--- config.mk ---
export PLATFORM = ihp-sg13g2
export DESIGN_NAME = mem_arbiter
export DESIGN_NICKNAME = d
export VERILOG_FILES = /design/src/rtl/mem_arbiter.sv
export SDC_FILE = /design/constraint.sdc
export NUM_CORES = 1
export LEC_CHECK = 0
export ABC_CLOCK_PERIOD_IN_PS = 1200
export BUFFER_PORTS_ARGS = -buffer_cell sg13g2_buf_2
export CORE_MARGIN = 17
export CORE_UTILIZATION = 45
export CTS_CLUSTER_DIAMETER = 150
export DETAILED_ROUTE_END_ITERATION = 16
export PLACE_DENSITY = 0.76
export REMOVE_ABC_BUFFERS = 1
export SLEW_MARGIN = 20
export SYNTH_ARGS = -nofsm -noshare
export SYNTH_HDL_FRONTEND = slang
export SYNTH_SLANG_ARGS = --single-unit
--- constraint.sdc ---
create_clock -name clk -period 1.2 [get_ports clk]
set_input_delay 0.06 -clock clk [delete_from_list [all_inputs] [get_ports clk]]
set_output_delay 0.06 -clock clk [all_outputs]
set_load 0.02 [all_outputs]
--- src/rtl/mem_arbiter.sv ---
// Two-port arbiter in front of the single-port memory: port 0 (CPU) has fixed
// priority, port 1 is guaranteed a slot after MAX_WAIT consecutive losses.
module mem_arbiter #(
    parameter int unsigned MAX_WAIT = 4
) (
    input  logic        clk,
    input  logic        rst,
    input  logic        m0_req,
    input  logic        m0_we,
    input  logic [15:0] m0_addr,
    input  logic [7:0]  m0_wdata,
    output logic        m0_gnt,
    output logic        m0_rvalid,
    output logic [7:0]  m0_rdata,
    input  logic        m1_req,
    input  logic        m1_we,
    input  logic [15:0] m1_addr,
    input  logic [7:0]  m1_wdata,
    output logic        m1_gnt,
    output logic        m1_rvalid,
    output logic [7:0]  m1_rdata,
    output logic [15:0] mem_address,
    output logic [7:0]  mem_data_in,
    input  logic [7:0]  mem_data_out,
    output logic        mem_wrt_en,
    output logic        mem_chip_select
);

    localparam logic [7:0] MAX_WAIT_L = 8'(MAX_WAIT);

    logic [7:0] wait_cnt_reg;
    logic [7:0] wait_cnt_next;
    logic [1:0] gnt;
    logic [1:0] we_vec;
    logic       force_m1;

    assign we_vec = {m1_we, m0_we};
    assign m0_gnt = gnt[0];
    assign m1_gnt = gnt[1];

    always_comb begin
        gnt      = 2'b00;
        force_m1 = m1_req && (wait_cnt_reg == MAX_WAIT_L);
        if (!rst) begin
            if (force_m1) begin
                gnt[1] = 1'b1;
            end else if (m0_req) begin
                gnt[0] = 1'b1;
            end else if (m1_req) begin
                gnt[1] = 1'b1;
            end
        end
    end

    // Idle cycles park the memory bus at all-zero.
    always_comb begin
        mem_address     = 16'h0000;
        mem_data_in     = 8'h00;
        mem_wrt_en      = 1'b0;
        mem_chip_select = 1'b0;
        if (gnt[0]) begin
            mem_address     = m0_addr;
            mem_data_in     = m0_wdata;
            mem_wrt_en      = m0_we;
            mem_chip_select = 1'b1;
        end else if (gnt[1]) begin
            mem_address     = m1_addr;
            mem_data_in     = m1_wdata;
            mem_wrt_en      = m1_we;
            mem_chip_select = 1'b1;
        end
    end

    always_comb begin
        wait_cnt_next = wait_cnt_reg;
        if (gnt[1] || !m1_req) begin
            wait_cnt_next = 8'h00;
        end else if (gnt[0] && (wait_cnt_reg < MAX_WAIT_L)) begin
            wait_cnt_next = wait_cnt_reg + 8'h01;
        end
    end

    always_ff @(posedge clk) begin
        if (rst) begin
            wait_cnt_reg <= 8'h00;
        end else begin
            wait_cnt_reg <= wait_cnt_next;
        end
    end

    // Per-port read return: capture on a granted read, hold until the next one.
    for (genvar gi = 0; gi < 2; gi++) begin : gen_port
        logic       rvalid_reg;
        logic [7:0] rdata_reg;

        always_ff @(posedge clk) begin
            if (rst) begin
                rvalid_reg <= 1'b0;
                rdata_reg  <= 8'h00;
            end else begin
                rvalid_reg <= gnt[gi] && !we_vec[gi];
                if (gnt[gi] && !we_vec[gi]) begin
                    rdata_reg <= mem_data_out;
                end
            end
        end
    end

    assign m0_rvalid = gen_port[0].rvalid_reg;
    assign m0_rdata  = gen_port[0].rdata_reg;
    assign m1_rvalid = gen_port[1].rvalid_reg;
    assign m1_rdata  = gen_port[1].rdata_reg;

endmodule

==> Yosys cells after proc, flatten, opt, wreduce, memory -nomap -nowiden <==
Cells that the tools add are included.
{ "totals": {"ff_bits": 26, "word_cells": 31, "input_bits": 62, "out_inout_bits": 46} }
{ "op_classes": {"reduce_logical": 9, "n_addsub": 1, "n_lt_le_gt_ge": 1, "n_eq_ne": 1, "n_mux": 14} }
{ "op_table": {"columns": ["operator", "count"], "rows": [
  ["16-bit two-way mux", 2],
  ["8-bit two-way mux", 2],
  ["1-bit two-way mux", 9],
  ["8-bit by 1-bit adder with 8-bit output, second input constant", 1],
  ["8-bit by 3-bit == test with 1-bit output, second input constant", 1],
  ["8-bit by 3-bit less-than comparator with 1-bit output, second input constant", 1],
  ["1-bit logical AND", 4],
  ["1-bit logical NOT", 3],
  ["2-bit two-way mux", 1],
  ["2-bit OR reduction", 1],
  ["1-bit logical OR", 1]
]} }

==> Logic depth before layout (Yosys ltp) <==
Gate-level depths: netlist of the first run.
{ "logic_depth": {"ltp_word": 6, "ltp_mapped": 6, "ltp_nobuf": 4} }

==> Least setup slack after synthesis of the first run <==
No wires, ideal clock.
{ "synth_timing": {"path_type": "register to output", "start": "register wait_cnt_reg[5]", "end": "output port mem_address[0]", "t_required_ps": 1140, "path_slack_ps": 169, "path_buffers": 2, "arrival_time_ps": 971, "stages_incl_launch_ff": 7, "cell_sequence": "dfrbpq_1 nor3_2 and4_1 nand2b_1 buf_8 buf_16 mux2_1"} }
{ "synth_between": {"elab_chain_cells": 6, "word_cells_on_any_way": 7, "cone_classes": "eq/ne: 1; mux: 5; reduce/logical: 1"} }
{ "synth_rtl": {"columns": ["item", "line", "text"], "rows": [
  ["from (decl)", "31", "logic [7:0] wait_cnt_reg;"],
  ["from (signal assigned)", "87", "wait_cnt_reg <= wait_cnt_next;"],
  ["8-bit by 3-bit == test with 1-bit output (*)", "43", "force_m1 = m1_req && (wait_cnt_reg == MAX_WAIT_L);"],
  ["1-bit logical AND (*)", "43", null],
  ["1-bit two-way mux", "45", "if (force_m1) begin"],
  ["2-bit two-way mux (*)", "44", "if (!rst) begin"],
  ["16-bit two-way mux", "66", "end else if (gnt[1]) begin"],
  ["16-bit two-way mux (*)", "61", "if (gnt[0]) begin"],
  ["to (decl)", "22", "output logic [15:0] mem_address,"]
]} }
Every way passes the cells marked *; elsewhere a longest branch is shown, timed or not.

==> Worst setup path in the final report of the first run <==
{ "layout_timing": {"start": "register wait_cnt_reg[1]", "end": "output port mem_data_in[3]"} }
{ "layout_between": {"elab_chain_cells": 6, "word_cells_on_any_way": 7, "cone_classes": "eq/ne: 1; mux: 5; reduce/logical: 1"} }
{ "layout_rtl": {"columns": ["item", "line", "text"], "rows": [
  ["8-bit by 3-bit == test with 1-bit output (*)", "43", null],
  ["1-bit logical AND (*)", "43", null],
  ["1-bit two-way mux", "45", null],
  ["2-bit two-way mux (*)", "44", null],
  ["8-bit two-way mux", "66", null],
  ["8-bit two-way mux (*)", "61", null],
  ["to (decl)", "23", "output logic [7:0] mem_data_in,"]
]} }
Marks and branches as above.

==> flow_summary.json, run 1 <==
{
  "ant_nets": 0,
  "critPathLaunchType": "flop",
  "hold-path-cell-count": 2,
  "fin_util_pct": 70.01,
  "first_pass_iters": 4,
  "row_count": 21,
  "crit_required_ns": 1.14,
  "fin_area_um2": 4668,
  "antenna_found_initial": 0,
  "grt_pass1_wl_um": 11890,
  "post_drt_via_cell_ratio": 4.774,
  "cts.sinks": 26,
  "tritoncts": "built",
  "pin_count": 108,
  "min_to": "m0_rvalid",
  "dp_hpwl_um": 6616,
  "reg2reg_slack_ns": 0.07,
  "leakage_nw": 156.5,
  "first_iter_violations": 88,
  "hold_path_class": "in -> reg",
  "ir_drop_uv": 2883,
  "fin_skew_ns": 0.004161,
  "tapCellCount": 0,
  "worst-path-max-fanout": 5,
  "cts_inserted_buffers": 5,
  "clk_latency_ns": 0.19,
  "die_y_um": 118.7,
  "crit_type": "reg -> out",
  "num_vias": 1666,
  "hold_violations": 0,
  "place_area_um2": 4375,
  "ys.flop_type": "dfrbpq_1",
  "place_inst": 335,
  "design.die.area_um2": 14090,
  "globalplace.congestion": 0.4954,
  "fin_crit_sh_pct": 104.3,
  "drc": 0,
  "grt-ovfl-total": 0,
  "grt_pass1_vias": 1756,
  "portBuffers": 107,
  "hold_start": "m0_we",
  "p_total_mw": 1.946,
  "slew_headroom_pct": 93.56,
  "failed_checks": "setup timing",
  "power_density_nw_per_um2": 416.9,
  "root_buffer": "buf_4",
  "period_needed_ns": 1.252,
  "drive_gt1_share_pct": 36.10,
  "worst_slack_ns": -0.05160,
  "hold_buffers": 0,
  "yosysUniqueCellTypes": 23,
  "cp.arrival_ns": 1.19,
  "area_growth_pct": 44.63,
  "slew_violations": 0,
  "core_um2": 6668,
  "end_kind": "output port",
  "worstMarginPinSlew_ns": 0.1615,
  "antenna_cells": 0,
  "yosys_warnings": 1,
  "nets": 411,
  "post_layout_nonfiller_instances": 349,
  "rsz0062_at_grt": "yes",
  "r2r_start": "wait_cnt_reg[1]",
  "gr-usage-all-layers_pct": 7.628,
  "synth_seq_cells": 26,
  "ff2ff_path_depth": 7,
  "syn-cell-area_um2": 3228,
  "synth_cells": 191,
  "outcome": "finished, violations left",
  "clkTransAtPathRegs_ns": 0.05,
  "htree_num_levels": 2,
  "die_x_um": 118.7,
  "drv_fanout": 0,
  "wl_per_cell_um": 22.64,
  "syn_area_per_cell_um2": 16.90,
  "cts_buffer_depth": 2,
  "initial_core_util_pct": 48.41,
  "clock.fmax_mhz": 799.0,
  "r2r-end": "m1_rdata[2]",
  "cap_viol_max_count": 0,
  "synth_seq_area_share_pct": 39.46,
  "drt_wl_total_um": 7900,
  "grt_max_degree": 9,
  "setup_viol": 25
}
metal layers:
metal   wire length [um]  GRT usage, %  vias to the layer above
Metal4                44             0                        0
Metal2              4806         20.65                      724
Metal1                 -             -                      929
Metal3              3049         11.05                       13
Metal5                 0             0                        -
cells in the mapped netlist, types with 2 or more instances:
library cell	n	area share (%)
and2_1	33	9.3
nor2b_1	54	15
mux2_1	41	23
buf_1	8	1.8
nor2_1	2	0.45
buf_16	2	2.8
a21oi_1	3	0.84
nor3_2	2	1.0
buf_2	2	0.56
inv_1	4	0.67
dfrbpq_1	26	39
nand3_1	3	0.84
critical path, stage by stage (launching register included):
cell and delay [ns]:
dfrbpq_1 0.21, nor2b_2 0.08, and4_1 0.17, nand2b_2 0.14, buf_2 0.13, mux2_1 0.17, buf_2 0.10
through the flow:
step / setup TNS [ns] / setup WS [ns] / hold slack [ns]
detailed placement: 0 / 0.01116 / 0.2133
global placement: 0 / 0.04728 / 0.2144
global route: -2.851 / -0.1392 / 0.001693
floorplan: -4.552 / -0.1770 / 0.1179
finish: -0.6498 / -0.05160 / 0.01480
CTS: -1.942 / -0.1019 / 0.006843
cells in the final DEF, fill, tap and decap left out, types with 2 or more instances in the layout:
master	count
nor2_1	2
dfrbpq_2	2
buf_1	26
nor2b_2	2
mux2_1	41
a21oi_1	3
buf_8	9
tiehi	26
nand3_1	3
buf_2	103
buf_4	6
nor2b_1	52
and2_1	33
inv_1	6
dfrbpq_1	24
nor3_2	2
cell families after synthesis:
| logic type | after synthesis | synth area share [%] |
|---|---|---|
| buffers and inverters | 17 | 6.577 |
| xor gates and xnor gates | 2 | 0.8994 |
| and+or+nand+nor | 100 | 28.67 |
| DFF | 26 | 39.46 |
| other | 1 | 0.2248 |
| AOI/OAI and AO/OA | 4 | 1.124 |
| muxes | 41 | 23.05 |
power breakdown:
| group | total, mW | internal (mW) | switching (mW) |
|---|---|---|---|
| clock | 0.338 | 0.159 | 0.178 |
| sequential | 1.21 | 1.20 | 0.00739 |
| combinational | 0.401 | 0.226 | 0.175 |
timing repair:
action	CTS	global route
setup endpoints to repair	27	35
setup buffers	4	3
gates resized for setup	10	10
pin swaps	0	1
area by class of cell:
| type | count | area (um2) |
|---|---|---|
| repair buffers | 139 | 1350 |
| clock buffers | 5 | 72.58 |
| tie cells | 26 | 188.7 |
| fillers | 340 | 1999 |
| clock inverters | 2 | 10.89 |
| flip-flops and latches | 26 | 1277 |
| multi-input cells | 147 | 1747 |
| inverters | 4 | 21.77 |
how the worst max path moves through the flow:
stage | startpoint | to | cells past startpoint | slack, ns
floorplan | wait_cnt_reg[2] | m0_gnt | 4 | -0.18
global route | wait_cnt_reg[1] | mem_data_in[3] | 6 | -0.14
CTS | wait_cnt_reg[2] | mem_wrt_en | 6 | -0.10
detailed placement | wait_cnt_reg[2] | mem_data_in[1] | 6 | 0.01
global placement | wait_cnt_reg[2] | mem_address[4] | 6 | 0.05
finish | wait_cnt_reg[1] | mem_data_in[3] | 6 | -0.05
(Power assumes the default switching activity.)
==> inputs of run 2 (changes only) <==
- TNS_END_PERCENT: default -> 20
==> run 2 against run 1 <==
  * The run still ends with setup timing unresolved
  * Hold slack hardly changed
  * Cell area shrank 0.51%
  * Worst setup slack about the same
  * Total power shrank 0.19%
  * Critical endpoint unchanged
==> flow_summary.json, run 2 (synthesized netlist as in run 1, its figures left out) <==
{
  "end_kind": "output port",
  "hold_buffers": 0,
  "setup_viol": 33,
  "ant_nets": 0,
  "initial_core_util_pct": 48.41,
  "clock.fmax_mhz": 798.7,
  "wl_metal4_um": 44,
  "antenna_cells": 0,
  "worstMarginPinSlew_ns": 0.4192,
  "fin_util_pct": 69.66,
  "leakage_nw": 157.3,
  "tapCellCount": 0,
  "globalplace.congestion": 0.4954,
  "cap_viol_max_count": 0,
  "drc": 0,
  "crit_type": "reg -> out",
  "design.die.area_um2": 14090,
  "gr-usage-all-layers_pct": 7.628,
  "portBuffers": 107,
  "antenna_found_initial": 0,
  "grt_pass1_vias": 1756,
  "die_y_um": 118.7,
  "tritoncts": "built",
  "drv_fanout": 0,
  "whs_ns": 0.01452,
  "worst_slack_ns": -0.05205,
  "area_growth_pct": 43.90,
  "crit_required_ns": 1.14,
  "fin_crit_sh_pct": 104.3,
  "wl_metal3_um": 3049,
  "timing.setup.tns_ns": -0.7750,
  "top_layer": "Metal4",
  "wl_per_cell_um": 22.78,
  "htree_num_levels": 2,
  "outcome": "finished, violations left",
  "nets": 410,
  "hold_violations": 0,
  "period_needed_ns": 1.252,
  "grt_max_degree": 9,
  "cts.sinks": 26,
  "worst-path-max-fanout": 5,
  "first_iter_violations": 85,
  "cts_buffer_depth": 2,
  "die_x_um": 118.7,
  "drt_wl_total_um": 7926,
  "row_count": 21,
  "cp_common_cell": "buf_2",
  "grt-ovfl-total": 0,
  "mostFrequentLayoutCells": "103 x buf_2, 52 x nor2b_1, 41 x mux2_1",
  "post_drt_via_cell_ratio": 4.764,
  "cp.arrival_ns": 1.19,
  "power_density_nw_per_um2": 418.2,
  "slew_headroom_pct": 83.28,
  "num_vias": 1658,
  "dp_hpwl_um": 6616,
  "root_buffer": "buf_4",
  "slew_violations": 0,
  "cpMaxStageDelayCell": "dfrbpq_1",
  "crit_buf_inv": 2,
  "fin_skew_ns": 0.004317,
  "core_um2": 6668,
  "ir_drop_uv": 2884,
  "drive_gt1_share_pct": 35.92,
  "fillers": 341,
  "pin_count": 108,
  "rsz0062_at_grt": "yes",
  "wl_metal2_um": 4832,
  "critPathLaunchType": "flop",
  "final_common_cell": "buf_2",
  "p_total_mw": 1.943,
  "clkTransAtPathRegs_ns": 0.05,
  "clk_latency_ns": 0.19,
  "critPathMaxStageDelay_ns": 0.21,
  "cts_inserted_buffers": 5,
  "crit_path_cell_trace": "nor2b_2, and4_1, nand2b_2, buf_2, mux2_1, buf_2",
  "critPathTopFamily": "simple AND/OR/NAND/NOR gates",
  "grt_pass1_wl_um": 11890,
  "first_pass_iters": 4,
  "failed_checks": "setup timing",
  "hold_path_class": "in -> reg"
}
## run 2: changes by cell type in the layout (fill, tap and decap cells not counted), sizes merged
cell  delta
buf      -1
## run 2: final timing paths
path	startpoint	end	slack, ns	cells after the start
worst max-delay path	wait_cnt_reg[1]	mem_data_in[3]	-0.05	6
worst min-delay path	m0_we	m0_rvalid	0.01	2
worst max register to register	wait_cnt_reg[1]	m0_rdata[1]	-0.02	6
worst min register to register	wait_cnt_reg[3]	wait_cnt_reg[3]	0.29	1
## run 2: routing by layer
metal,GRT usage (%),vias to the layer above
Metal2,20.65,718
Metal4,0,0
Metal5,0,-
Metal3,11.05,13
Metal1,-,927
## run 2: final cells by class
class | instances | area (um2) | area share (%)
multi-input combinational | 147 | 1747 | 37.62
timing repair buffer | 138 | 1326 | 28.55
sequential | 26 | 1277 | 27.50
tie | 26 | 188.7 | 4.063
clock buffer | 5 | 72.58 | 1.563
inverter | 4 | 21.77 | 0.4688
clock inverter | 2 | 10.89 | 0.2344
## run 2: report_power, final
group / switching (mW) / internal (mW)
Clock: 0.178 / 0.159
Combinational: 0.175 / 0.223
Sequential: 0.00737 / 1.20
Total: 0.360 / 1.58
## run 2: worst register-to-register path, stage delays in order, from the launching register on
cell      delay [ns]
dfrbpq_1        0.23
nor2b_2         0.06
and4_1          0.09
buf_1           0.07
buf_1           0.08
nor3_2          0.34
mux2_1          0.25
## run 2: stage by stage
step	area, um2	cells	setup WS, ns
after CTS	4536	346	-0.1019
after detailed placement	4375	335	0.01116
final	4645	348	-0.05205
after global routing	4645	348	-0.1392
after global placement	4375	335	0.04728
after floorplan	3219	203	-0.1770
## run 2: what timing repair did
action,4_1_cts,5_1_grt
endpoints found under the hold margin,0,0
gates cloned,0,0
resized for setup,10,10
endpoints found under the setup margin,27,35
pin swaps,0,0
setup buffers,4,2
==> inputs of run 3 (changes only) <==
--- a/config.mk
+++ b/config.mk
@@ -10,5 +10,6 @@
 export CORE_MARGIN = 17
 export CORE_UTILIZATION = 45
-export CTS_CLUSTER_DIAMETER = 150
+export CTS_CLUSTER_DIAMETER = 80
+export CTS_CLUSTER_SIZE = 7
 export DETAILED_ROUTE_END_ITERATION = 16
 export PLACE_DENSITY = 0.76
==> constraint.sdc (replaced) <==
create_clock -name clk -period 1.2 [get_ports clk]
set_input_delay 0.18 -clock clk [delete_from_list [all_inputs] [get_ports clk]]
set_output_delay 0.18 -clock clk [all_outputs]
set_load 0.02 [all_outputs]
==> run 3 against run 2 <==
  * Cell count grew 1.7%
  * Wire length grew 0.21%
  * Non-clock buffer count grew 6
  * Largest cell class unchanged
  * The run still ends with setup timing unresolved
==> flow_summary.json, run 3 (synthesized netlist as in run 1, its figures left out) <==
{
  "tapCellCount": 0,
  "fin_area_um2": 4743,
  "antenna_found_initial": 0,
  "dp_hpwl_um": 6695,
  "first_pass_iters": 4,
  "power_density_nw_per_um2": 413.4,
  "num_vias": 1660,
  "leakage_nw": 151.7,
  "p_total_mw": 1.961,
  "crit_type": "reg -> out",
  "worst_slack_ns": -0.1784,
  "crit_required_ns": 1.02,
  "die_x_um": 118.7,
  "row_count": 21,
  "hold_buffers": 0,
  "failed_checks": "setup timing",
  "ant_nets": 0,
  "antenna_cells": 0,
  "slew_headroom_pct": 83.69,
  "clock.fmax_mhz": 725.5,
  "fillers": 350,
  "first_iter_violations": 49,
  "htree_num_levels": 2,
  "hold_path_class": "in -> reg",
  "critPathLaunch": "wait_cnt_reg[2]",
  "drc": 0,
  "grt_pass1_vias": 1740,
  "root_buffer": "buf_4",
  "final_common_cell": "buf_2",
  "setup_viol": 27,
  "die_y_um": 118.7,
  "tritoncts": "built",
  "clk_latency_ns": 0.19,
  "place_area_um2": 4482,
  "post_drt_via_cell_ratio": 4.689,
  "initial_core_util_pct": 48.41,
  "final-seq-area_um2": 1274,
  "cp.arrival_ns": 1.20,
  "clkTransAtPathRegs_ns": 0.05,
  "wl_per_cell_um": 22.44,
  "globalplace.congestion": 0.5054,
  "timing.setup.tns_ns": -4.371,
  "end_kind": "output port",
  "core_um2": 6668,
  "multi_input_area_um2": 1744,
  "whs_ns": 0.1333,
  "r2r_start": "wait_cnt_reg[2]",
  "drt_wl_total_um": 7943,
  "period_needed_ns": 1.378,
  "cts_buffer_depth": 2,
  "critPathLaunchType": "flop",
  "pin_count": 108,
  "cts.sinks": 26,
  "drive_gt1_share_pct": 36.44,
  "rsz0062_at_grt": "yes",
  "slew_violations": 0,
  "gr-usage-all-layers_pct": 7.585,
  "portBuffers": 107,
  "worst-path-max-fanout": 7,
  "ir_drop_uv": 2255,
  "cts_inserted_buffers": 5,
  "outcome": "finished, violations left",
  "hold_start": "m0_we",
  "grt-ovfl-total": 0,
  "mostFrequentLayoutCells": "106 x buf_2, 53 x nor2b_1, 41 x mux2_1",
  "worstMarginPinSlew_ns": 0.4089,
  "fin_skew_ns": 0.003181,
  "nets": 416,
  "grt_pass1_wl_um": 11810,
  "cap_viol_max_count": 0,
  "fin_util_pct": 71.13,
  "grt_max_degree": 9,
  "hold_violations": 0,
  "drv_fanout": 0,
  "design.die.area_um2": 14090,
  "area_growth_pct": 46.94,
  "fin_crit_sh_pct": 114.9
}
## run 3: final cells by class
class / count / area share, %
inverter: 4 / 0.4591
timing repair buffer: 144 / 30.18
sequential: 26 / 26.86
tie: 26 / 3.979
clock inverter: 2 / 0.2295
multi-input combinational: 147 / 36.76
clock buffer: 5 / 1.530
## run 3: stage by stage
stage                     cells  setup slack [ns]
final                       354           -0.1784
after floorplan             203           -0.3061
after global placement      342          -0.07626
after detailed placement    342           -0.1040
after CTS                   353           -0.2098
after global routing        354           -0.2851
## run 3: metal layers
layer / track usage (%) / share of wire (%) / vias up / routed length, um
Metal4: 0 / 0.86 / 0 / 68
Metal5: 0 / 0 / - / 0
Metal3: 10.64 / 37 / 11 / 2971
Metal1: - / - / 941 / -
Metal2: 20.99 / 62 / 708 / 4903
## run 3: power by group
group / switching, mW / internal, mW
clock network: 0.182 / 0.159
logic: 0.176 / 0.236
registers: 0.00725 / 1.20
## run 3: critical path, cell delays in order (launching register included)
cell and delay, ns:
dfrbpq_1 0.19, nor2b_2 0.10, and4_1 0.17, nand2b_2 0.11, buf_2 0.09, buf_8 0.08, mux2_1 0.17, buf_8 0.09
## run 3: what timing repair did
action,CTS,global route
setup endpoints to repair,27,35
pin swaps,0,0
setup buffers,4,2
gates resized for setup,7,8
## run 3: worst paths after layout
| path | cells after the start | slack (ns) | end |
|---|---|---|---|
| hold / removal | 2 | 0.13 | m0_rvalid |
| setup / recovery | 7 | -0.18 | mem_data_in[4] |
| hold reg to reg | 1 | 0.29 | wait_cnt_reg[7] |
| setup reg to reg | 5 | 0.06 | m0_rdata[7] |
